===== src/rtl/alu_pkg.sv =====
// Shared definitions for the registered ALU: default width, opcode type and opcode constants.
package alu_pkg;

  localparam int unsigned ALU_WIDTH = 4;
  localparam int unsigned OP_W      = 3;

  typedef logic [OP_W-1:0] op_t;

  localparam op_t OP_ADD = 3'b000;
  localparam op_t OP_SUB = 3'b001;
  localparam op_t OP_AND = 3'b010;
  localparam op_t OP_OR  = 3'b011;
  localparam op_t OP_XOR = 3'b100;
  localparam op_t OP_NOT = 3'b101;
  localparam op_t OP_SHL = 3'b110;
  localparam op_t OP_SHR = 3'b111;

endpackage : alu_pkg


===== src/rtl/alu_adder.sv =====
// Ripple-carry adder built from full-adder cells.
// It also exposes the carry into the MSB so the caller can derive signed overflow.
module alu_adder #(
  parameter int unsigned WIDTH = 4
) (
  input  logic [WIDTH-1:0] a,
  input  logic [WIDTH-1:0] b,
  input  logic             cin,
  output logic [WIDTH-1:0] s,
  output logic             cout,
  output logic             c_msb
);

  logic [WIDTH:0] c;

  assign c[0] = cin;

  for (genvar i = 0; i < WIDTH; i++) begin : g_fa
    assign s[i]   = a[i] ^ b[i] ^ c[i];
    assign c[i+1] = (a[i] & b[i]) | (c[i] & (a[i] ^ b[i]));
  end

  assign cout  = c[WIDTH];
  assign c_msb = c[WIDTH-1];

endmodule : alu_adder


===== src/rtl/alu_implementation.sv =====
// Registered ALU: opcode mux and flag logic feed one output register stage.
// The output register stage is cleared asynchronously by rst_n.
module alu_implementation
  import alu_pkg::*;
#(
  parameter int unsigned WIDTH = ALU_WIDTH
) (
  input  logic             clk,
  input  logic             rst_n,
  input  logic [WIDTH-1:0] A,
  input  logic [WIDTH-1:0] B,
  input  op_t              op,
  output logic [WIDTH-1:0] sum,
  output logic             ovf,
  output logic             negf,
  output logic             zf,
  output logic             carf
);

  logic             is_sub;
  logic [WIDTH-1:0] add_b;
  logic [WIDTH-1:0] add_s;
  logic             add_cout;
  logic             add_cmsb;

  logic [WIDTH-1:0] sum_d, sum_q;
  logic             ovf_d, ovf_q;
  logic             negf_d, negf_q;
  logic             zf_d, zf_q;
  logic             carf_d, carf_q;

  // SUB reuses the adder as A + ~B + 1.
  assign is_sub = (op == OP_SUB);
  assign add_b  = is_sub ? ~B : B;

  alu_adder #(
    .WIDTH (WIDTH)
  ) u_adder (
    .a     (A),
    .b     (add_b),
    .cin   (is_sub),
    .s     (add_s),
    .cout  (add_cout),
    .c_msb (add_cmsb)
  );

  always_comb begin
    sum_d  = '0;
    ovf_d  = 1'b0;
    carf_d = 1'b0;
    case (op)
      OP_ADD: begin
        sum_d  = add_s;
        carf_d = add_cout;
        ovf_d  = add_cout ^ add_cmsb;
      end
      OP_SUB: begin
        sum_d  = add_s;
        carf_d = ~add_cout;
        ovf_d  = add_cout ^ add_cmsb;
      end
      OP_AND: sum_d = A & B;
      OP_OR:  sum_d = A | B;
      OP_XOR: sum_d = A ^ B;
      OP_NOT: sum_d = ~A;
      OP_SHL: begin
        sum_d  = {A[WIDTH-2:0], 1'b0};
        carf_d = A[WIDTH-1];
        ovf_d  = A[WIDTH-1] ^ A[WIDTH-2];
      end
      OP_SHR: begin
        sum_d  = {1'b0, A[WIDTH-1:1]};
        carf_d = A[0];
      end
      default: sum_d = '0;
    endcase
    zf_d   = (sum_d == '0);
    negf_d = sum_d[WIDTH-1];
  end

  always_ff @(posedge clk or negedge rst_n) begin
    if (!rst_n) begin
      sum_q  <= '0;
      ovf_q  <= 1'b0;
      negf_q <= 1'b0;
      zf_q   <= 1'b1;
      carf_q <= 1'b0;
    end else begin
      sum_q  <= sum_d;
      ovf_q  <= ovf_d;
      negf_q <= negf_d;
      zf_q   <= zf_d;
      carf_q <= carf_d;
    end
  end

  assign sum  = sum_q;
  assign ovf  = ovf_q;
  assign negf = negf_q;
  assign zf   = zf_q;
  assign carf = carf_q;

endmodule : alu_implementation


===== config.mk =====
export PLATFORM = asap7
export DESIGN_NAME = alu_implementation
export DESIGN_NICKNAME = d
export VERILOG_FILES = /design/src/rtl/alu_pkg.sv /design/src/rtl/alu_adder.sv /design/src/rtl/alu_implementation.sv
export SDC_FILE = /design/constraint.sdc
export NUM_CORES = 1
export LEC_CHECK = 0
export BUFFER_PORTS_ARGS = -buffer_cell BUFx2_ASAP7_75t_R
export CAP_MARGIN = 20
export CORE_MARGIN = 2.5
export CORE_UTILIZATION = 40
export CORNER = BC
export DETAILED_ROUTE_END_ITERATION = 16
export HOLD_SLACK_MARGIN = 12.0
export PLACE_DENSITY = 0.65
export SLEW_MARGIN = 20
export SYNTH_ARGS = -nofsm -noshare
export SYNTH_HDL_FRONTEND = slang
export SYNTH_SLANG_ARGS = --single-unit

===== constraint.sdc =====
# times in ps, capacitances in fF
create_clock -name clk -period 290 [get_ports clk]
set_input_delay 14.5 -clock clk [delete_from_list [all_inputs] [get_ports clk]]
set_output_delay 14.5 -clock clk [all_outputs]
set_load 1 [all_outputs]

==> reports/summary.txt, run 1 <==
Sinks on Clock Net - 7
worst slew pin tran - 51.4 ps
CP Capture Type - flip-flop
Primary FF master, synth - DFFASRHQNx1
Async SR Flop Fraction - 100%
Pleak - 8.00 nW
vias in the first global route - 915
FILL cells - 149
Placed Instances - 162
most frequent cell after synthesis - INVx1
cells after synthesis - 99
fin crit period - 241 ps
RSZ-0062 raised after global routing - false
Hold Crit Class - primary input to async pin
Tcrit/Tclk final - 82.9%
First-pass DRT Iterations - 2
share of cells above drive strength 1 - 46.6%
antenna-violating nets left - 0
Pins Over Slew Limit - 0
Synth cell types - 36
drt drc - 0
mapped cell area - 12.1 um^2
Post-CTS Resized - 0
synthesized area per cell - 0.122 um^2
row cnt - 19
cell mode on critical path - FAx1
Reg clk slew, reported paths - 11 ps
Routed WL - 249 um
Rel. slew slack - 83.9%
PortBufs - 20
first-pass GRT wire length - 416 um
M4 routed WL - 28 um
initial core utilization - 43.2%
Yosys top cell area share - 22.0%
top cells by area, synth - DFFASRHQNx1 (22%), AO21x1 (5.8%), INVx1 (5.4%)
root buf cell - BUFx2
Reg area - 2.65 um^2
largest net degree at the start of global routing - 18
M3 routed WL - 117 um
DIE AREA - 110 um^2
Seq cells post-synth - 7
DP Area - 14.5 um^2
number of max-cap violations - 0
Layout area overhead - 24.4%
critical path class - primary input to flip-flop
outcome - completed
crit path cell chain - BUFx2, INVx2, OR3x1, XOR2x2, FAx1, INVx1, FAx1, FAx1, INVx1, AOI21x1, AND2x2, AND5x2
Slowest Stage Delay on Critical Path - 40 ps
TritonCTS clock tree - built
M2 WL - 90 um
CTS Buffer Depth - 2
Startpoint Class - primary input
global route overflow - 0
final hold vios - 0
I/O pin cnt - 21
final core utilization - 53.7%
Seq/Total Area, Yosys - 22.0%
CP Data Arrival Time - 254 ps
Synth Warn # - 1
crit path buf inv count - 4
number of DRC markers in iteration 0 - 24
Placer Congestion - 0.466
P per Cell Area - 8650 nW/um^2
area of the multi-input gates - 7.64 um^2
highest metal used - M5
Final setup viols - 0
# hold bufs at CTS - 3
largest area contributor in the netlist - DFFASRHQNx1
detailed placement HPWL - 213 um
Post-CTS Setup Repair Bufs - 0
Top delay family on crit path - adder cells
H-Tree Depth - 1
final worst setup slack - 49.5 ps
DIE HEIGHT - 10.5 um
worst vdd ir - 3.25 mV
commonest cells in the netlist - INVx1 (15), AO21x1 (8), DFFASRHQNx1 (7)
Critical Path RT - 303 ps
post-route cell area - 15.0 um^2
setup TNS - 0 ps
fmax - 4.16 GHz
nets - 148
total core area - 28.0 um^2
pre-CTS WS - 20.9 ps
Wirelength per Cell - 1.47 um
n_diodes - 0
Crit Path Max Fanout - 3
slowest cell on the critical path - FAx1
all-layer global routing usage - 2.86%
Final Instance Count excl. Fillers - 169
Horiz. Die Dim - 10.5 um
CTS Buf Count - 3
Avg Vias per Cell - 5.44
DR vias - 919
how the worst max path moves through the flow:
| stage | from | endpoint | slack [ps] | depth (start not counted) |
|---|---|---|---|---|
| final | op[0] | zf$_DFF_PN1_ | 49 | 12 |
| after CTS | op[0] | zf$_DFF_PN1_ | 49 | 12 |
| after global routing | op[0] | zf$_DFF_PN1_ | 41 | 12 |
| after detailed placement | op[0] | zf$_DFF_PN1_ | 21 | 12 |
| after floorplan | op[1] | zf$_DFF_PN1_ | 9 | 12 |
| after global placement | op[0] | zf$_DFF_PN1_ | 26 | 12 |
metrics by stage:
stage | hold slack (ps) | total power [mW]
floorplan | -11.3 | 0.0845
global placement | 17.5 | 0.0989
detailed placement | 17.8 | 0.0994
CTS | 16.3 | 0.131
global route | 16.4 | 0.135
finish | 16.2 | 0.130
power breakdown:
part | internal [mW] | switching, mW | leakage, nW | total, mW
registers | 0.0330 | 0.00116 | 0.788 | 0.0342
logic | 0.0316 | 0.0333 | 7.04 | 0.0649
clock network | 0.0181 | 0.0128 | 0.174 | 0.0309
total | 0.0828 | 0.0472 | 8.00 | 0.130
worst min-delay path: stages:
cell and delay (ps):
BUFx2 10, BUFx2 11, BUFx2 11, BUFx2 19
cell type report:
type	count	area share (%)
sequential	7	17.7
inverter	19	6.11
tie	7	2.04
multi-input combinational	66	50.8
clock buffer	4	1.94
timing repair buffer	28	14.1
tap	38	7.37
cells by family after synthesis:
family	synth area share [%]
and+or+nand+nor	28.5
xor gates and xnor gates	5.31
AOI/OAI and AO/OA	24.4
buffers and inverters	14.5
DFF	22.0
adders and majority gates	5.07
other	0.362
per-layer routing:
layer	GRT usage (%)	vias to the layer above
M7	0	-
M6	0	0
M5	1.40	0
M4	2.03	10
M3	5.36	28
M2	5.31	495
M1	-	386
placed cells by master (no fill, tap or decap), types with 2 or more instances in the layout:
cell type    netlist  final
AND2x2             6      6
AND3x1             5      5
AND4x2             4      4
AO21x1             8      8
AO31x2             2      2
AOI21x1            2      2
BUFx2              1     27
BUFx3              1      5
DFFASRHQNx1        7      7
FAx1               3      3
INVx1             15     15
INVx2              3      3
NAND2x1            4      4
NOR2x1             4      4
OA21x2             4      4
OAI21x1            2      2
OAI22x1            2      2
OR3x1              3      3
OR4x1              3      3
TIEHIx1            1      7
XNOR2x2            2      2
XOR2x2             2      2
state kept, by name, indices dropped and copies added (netlist names):
name  count
carf      1
sum       3
zf        1
ovf       1
negf      1
No activity file was read; power rests on OpenSTA's default activity.
==> run 2: changes to the inputs <==
- clock period: 290 -> 223 ps (I/O delays scaled with it)
==> run 2 against run 1 <==
Effect of this change:
- total power rose by 34%
- global-route usage fell by 0.21 points
- clock power rose by 29%
- critical endpoint unchanged
- die area did not move
- highest routed layer unchanged
- critical path type unchanged
- largest cell class unchanged
- setup slack got worse by 42 ps
- design area rose by 3.8%
- via count rose by 2.9%
- critical path depth did not move
- combinational power rose by 38%
==> reports/summary.txt, run 2 (same netlist as run 1, synthesis figures left out) <==
CTS Buffer Depth - 2 (unchanged)
outcome - completed
largest net degree at the start of global routing - 18 (unchanged)
PortBufs - 20 (unchanged)
Crit Path Max Fanout - 3 (unchanged)
Sinks on Clock Net - 7 (unchanged)
fmax - 4.64 GHz
n_diodes - 0 (unchanged)
Horiz. Die Dim - 10.5 um (unchanged)
I/O pin cnt - 21 (unchanged)
initial core utilization - 43.2% (unchanged)
Final Instance Count excl. Fillers - 175 (+3.6%)
First-pass DRT Iterations - 3 (+1)
Critical Path RT - 236 ps (-67 ps)
detailed placement HPWL - 212 um (-0.52%)
Tot Pwr - 0.174 mW (+34%)
Tcrit/Tclk final - 96.6%
Rel. slew slack - 85.6% (+1.7 points)
post-route cell area - 15.6 um^2 (+3.8%)
M4 routed WL - 23 um (-18%)
number of DRC markers in iteration 0 - 8 (-67%)
final hold vios - 0 (unchanged)
antenna-violating nets left - 0 (unchanged)
commonest non-fill, non-tap cells in the layout - BUFx2 (26), INVx1 (15), BUFx3 (11)
root buf cell - BUFx2
H-Tree Depth - 1 (unchanged)
Hold Crit Class - primary input to async pin
Avg Vias per Cell - 5.41 (-0.59%)
area of the multi-input gates - 7.64 um^2 (unchanged)
fin crit period - 215 ps
number of max-cap violations - 0 (unchanged)
M3 routed WL - 113 um (-3.4%)
most common cell after layout, fill and taps aside - BUFx2
all-layer global routing usage - 2.66% (-0.21 points)
DIE HEIGHT - 10.5 um (unchanged)
drt drc - 0 (unchanged)
DIE AREA - 110 um^2 (unchanged)
global route overflow - 0 (unchanged)
total core area - 28.0 um^2 (unchanged)
Final setup viols - 0 (unchanged)
DR vias - 946 (+2.9%)
CP Capture Type - flip-flop
Startpoint Class - primary input
Placer Congestion - 0.461 (-1.1%)
CTS Buf Count - 3 (unchanged)
Pins Over Slew Limit - 0 (unchanged)
worst vdd ir - 4.76 mV (+47%)
Placed Instances - 167 (+3.1%)
Pleak - 8.54 nW (+6.8%)
number of flip-flops in the largest register - 3 (unchanged)
vias in the first global route - 902 (-1.4%)
P per Cell Area - 11100 nW/um^2 (+29%)
worst slew pin tran - 46.0 ps (-5.37 ps)
critical path class - primary input to flip-flop
setup TNS - 0 ps (unchanged)
Reg clk slew, reported paths - 10 ps (about the same)
M2 WL - 90 um (unchanged)
Layout area overhead - 29.1%
first-pass GRT wire length - 391 um (-6.0%)
nets - 154 (+4.1%)
CP Data Arrival Time - 228 ps (-26 ps)
share of cells above drive strength 1 - 48.9% (+2.3 points)
TritonCTS clock tree - built
DP Area - 15.0 um^2 (+3.0%)
FILL cells - 170 (+14%)
row cnt - 19 (unchanged)
Reg area - 2.65 um^2 (unchanged)
Routed WL - 238 um (-4.4%)
Wirelength per Cell - 1.36 um (-7.7%)
Hold WS - 13.7 ps (-2.54 ps)
## run 2: changes by cell type in the layout (fill, tap and decap cells not counted), sizes merged
cell  delta
BUF      +6
## run 2: repair_timing
item                                    CTS  global route
resized for setup                         0             2
hold endpoints to repair                  7             0
hold buffers                              3             0
setup buffers                             0             1
endpoints found under the setup margin    0             1
## run 2: worst max-delay path, cell delays in order
cell and delay (ps):
BUFx4f 10, INVx2 5, OR3x1 25, XOR2x2 22, FAx1 15, INVx1 13
FAx1 28, FAx1 37, INVx1 10, AOI21x1 11, AND2x2 17, AND5x2 22
## run 2: power by group
group          total (mW)  switching [mW]  internal (mW)
clock              0.0399          0.0163         0.0236
combinational      0.0896          0.0438         0.0457
sequential         0.0444         0.00149         0.0429
total               0.174          0.0616          0.112
## run 2: final cells by class
class	instances	area share, %
Timing Repair Buffer	34	17.2
Clock buffer	4	1.87
Inverter	19	5.89
Multi-Input combinational cell	66	49.0
Tap cell	38	7.10
Sequential cell	7	17.0
Tie cell	7	1.96
## run 2: metrics by stage
stage,setup WS [ps],util [%]
finish,7.67,55.8
global route,-0.394,55.8
CTS,5.68,55.3
detailed placement,-22.4,53.5
global placement,-17.3,53.5
floorplan,-34.0,-
## run 2: worst max path at each step
stage / startpoint / endpoint / slack (ps) / depth (start not counted)
6_report: op[0] / zf$_DFF_PN1_ / 8 / 12
4_1_cts: op[0] / zf$_DFF_PN1_ / 6 / 12
3_5_place_dp: op[0] / zf$_DFF_PN1_ / -22 / 12
3_3_place_gp: op[0] / zf$_DFF_PN1_ / -17 / 12
2_1_floorplan: op[1] / zf$_DFF_PN1_ / -34 / 12
5_1_grt: op[0] / zf$_DFF_PN1_ / -0.4 / 12
## run 2: routing by layer
metal  part of all wire (%)  track usage, %
M5                      4.2            1.14
M2                       38            5.09
M7                        0               0
M4                      9.7            1.71
M3                       47            5.08
M6                        0               0
==> run 3: changes to the inputs <==
- ABC_CLOCK_PERIOD_IN_PS: unset -> 223
- SYNTH_HIERARCHICAL: unset -> 1
- SYNTH_MINIMUM_KEEP_SIZE: unset -> 0
==> run 3 against run 2 <==
Effect of this change:
- the run now ends with negative setup slack unresolved
- critical path type unchanged
- largest power group unchanged
- sequential share of layout area down 0.55 points
- sequential power up 4.7%
- flip-flop and latch count unchanged
- design area up 3.4%
- largest cell class unchanged
- critical path depth up 4
- clock-buffer cell count unchanged
- area after synthesis down 4.2%
==> reports/summary.txt, run 3 <==
fin crit period - 261 ps (+45.6 ps)
Startpoint Class - primary input
antenna-violating nets left - 0 (unchanged)
H-Tree Depth - 1 (unchanged)
outcome - complete, but fails checks
root buf cell - BUFx2
final hold vios - 0 (unchanged)
most frequent cell after synthesis - INVx1
vias in the first global route - 907 (+0.55%)
post-route cell area - 16.1 um^2 (+3.4%)
global route overflow - 0 (unchanged)
number of flip-flops in the largest register - 3 (unchanged)
Reg clk slew, reported paths - 10 ps (about the same)
Critical Path RT - 236 ps (about the same)
RSZ-0062 raised after global routing - true
commonest cells in the netlist - INVx1 (15), INVx3 (8), DFFASRHQNx1 (7)
CTS Buffer Depth - 2 (unchanged)
Layout area overhead - 39.3%
failing checks - negative setup slack
DR vias - 945 (-0.11%)
Rel. slew slack - 85.2% (-0.39 points)
drt drc - 0 (unchanged)
Async SR Flop Fraction - 100% (unchanged)
Pleak - 9.16 nW (+7.3%)
Final setup viols - 3 (+3)
all-layer global routing usage - 2.74% (+0.082 points)
initial core utilization - 42.6% (-0.56 points)
detailed placement HPWL - 210 um (-0.76%)
CP Data Arrival Time - 274 ps (+46 ps)
n_diodes - 0 (unchanged)
Reg area - 2.65 um^2 (unchanged)
top cells by area, synth - DFFASRHQNx1 (23%), FAx1 (7.1%), AO32x1 (6.0%)
cells after synthesis - 93 (-6.1%)
DIE AREA - 108 um^2 (-2.2%)
most common cell after layout, fill and taps aside - BUFx2
Wirelength per Cell - 1.35 um (-0.57%)
worst slew pin tran - 47.3 ps (+1.24 ps)
First-pass DRT Iterations - 4 (+1)
first-pass GRT wire length - 393 um (+0.51%)
Seq/Total Area, Yosys - 22.9% (+0.97 points)
largest net degree at the start of global routing - 14 (-4)
Tot Pwr - 0.196 mW (+12%)
area of the multi-input gates - 6.98 um^2 (-8.6%)
Yosys top cell area share - 22.9% (+0.97 points)
nets - 156 (+1.3%)
I/O pin cnt - 21 (unchanged)
crit path cell chain - BUFx12f, NOR2x2, NAND2x2, XNOR2x2, FAx1, INVx3, FAx1, INVx3, FAx1, INVx3, FAx1, BUFx3, INVx3, AO221x1, AOI22x1, AND4x2
final worst setup slack - -38.0 ps (-45.6 ps)
number of max-cap violations - 0 (unchanged)
Avg Vias per Cell - 5.37 (-0.67%)
Horiz. Die Dim - 10.4 um (-1.1%)
commonest non-fill, non-tap cells in the layout - BUFx2 (25), INVx1 (15), BUFx3 (15)
total core area - 27.1 um^2 (-3.0%)
row cnt - 19 (unchanged)
mapped cell area - 11.6 um^2 (-4.2%)
Tcrit/Tclk final - 117% (+20 points)
largest area contributor in the netlist - DFFASRHQNx1
Hold Crit Class - primary input to async pin
worst vdd ir - 4.96 mV (+4.1%)
number of DRC markers in iteration 0 - 37 (+29)
Primary FF master, synth - DFFASRHQNx1
P per Cell Area - 12100 nW/um^2 (+8.8%)
TritonCTS clock tree - built
Sinks on Clock Net - 7 (unchanged)
CTS Buf Count - 3 (unchanged)
DIE HEIGHT - 10.4 um (-1.1%)
share of cells above drive strength 1 - 55.1% (+6.2 points)
DP Area - 15.1 um^2 (+1.1%)
Synth Warn # - 33 (+32)
Crit Path Max Fanout - 2 (-1)
Routed WL - 238 um (unchanged)
CP Capture Type - flip-flop
critical path class - primary input to flip-flop
synthesized area per cell - 0.124 um^2 (+2.0%)
PortBufs - 20 (unchanged)
FILL cells - 171 (+0.59%)
Slowest Stage Delay on Critical Path - 27 ps (-10 ps)
Seq cells post-synth - 7 (unchanged)
slowest cell on the critical path - FAx1
Pins Over Slew Limit - 0 (unchanged)
fmax - 3.83 GHz (-17%)
Synth cell types - 30 (-17%)
Placer Congestion - 0.455 (-1.4%)
-- run 3: cell types whose count changed in the layout (fill, tap and decap cells not counted), moves of 3 or more --
cell    change
AND4x2      -3
AO21x1      -7
AO32x1      +5
BUFx3       +4
INVx3       +8
OR4x1       -3
-- run 3: worst max-delay path, delay by kind of cell --
| family | cells | cell delay, ps |
|---|---|---|
| AND/OR/NAND/NOR | 3 | 44 |
| buffers and inverters | 6 | 59 |
| XOR/XNOR | 1 | 27 |
| AO/OA/AOI/OAI | 2 | 35 |
| adder cells (fa/ha/maj) | 4 | 95 |
-- run 3: logic make-up (layout without fill, tap and decap cells) --
family                     after synthesis  after routing  share of synthesized area, %
AOI/OAI and AO/OA                       24             24                          24.6
adders and majority gates                4              4                          7.05
other                                    1              7                         0.378
xor gates and xnor gates                 7              7                          9.70
buffers and inverters                   29             68                          17.4
DFF                                      7              7                          22.9
and+or+nand+nor                         21             21                          18.0
-- run 3: power breakdown --
group / switching [mW] / total, mW / internal [mW] / leakage (nW)
logic: 0.0503 / 0.109 / 0.0588 / 8.20
registers: 0.00169 / 0.0465 / 0.0448 / 0.795
clock network: 0.0164 / 0.0400 / 0.0236 / 0.174
-- run 3: timing repair --
action / CTS / global route
endpoints found under the hold margin: 7 / 0
setup buffers: 0 / 2
hold buffers: 3 / 0
resized for setup: 8 / 0
endpoints found under the setup margin: 5 / 5
pin swaps: 9 / 3
-- run 3: path summary, 6_finish.rpt --
| kind | slack [ps] | to | from |
|---|---|---|---|
| worst max-delay path | -38 | zf$_DFF_PN1_ | op[1] |
| worst min-delay path | 13 | negf$_DFF_PN0_ | rst_n |
| max in group asynchronous | 188 | zf$_DFF_PN1_ | rst_n |
| min in group clk | 16 | negf$_DFF_PN0_ | B[3] |
-- run 3: layout make-up --
| type | instances | share of cell area (%) |
|---|---|---|
| timing repair buffer | 39 | 21.1 |
| clock buffer | 4 | 1.81 |
| tap | 38 | 6.87 |
| sequential | 7 | 16.5 |
| multi-input combinational | 56 | 43.3 |
| inverter | 25 | 8.59 |
| tie | 7 | 1.90 |
-- run 3: through the flow --
step / utilization (%) / setup WS (ps) / cells / hold WS (ps) / setup TNS (ps)
after CTS: 58.8 / -39.6 / 174 / 13.3 / -74.6
final: 59.4 / -38.0 / 176 / 13.5 / -69.4
after global placement: 55.7 / -73.8 / 167 / 14.2 / -233
after floorplan: - / -74.0 / 99 / -14.6 / -222
after global routing: 59.4 / -45.6 / 176 / 13.4 / -103
after detailed placement: 55.7 / -75.8 / 167 / 14.5 / -246
-- run 3: layer usage --
layer	vias to the layer above	wire length [um]	GRT usage [%]
M6	0	0	0
M1	382	-	-
M4	11	27	1.91
M2	510	84	4.93
M3	42	113	5.32
M5	0	14	1.26
M7	-	0	0
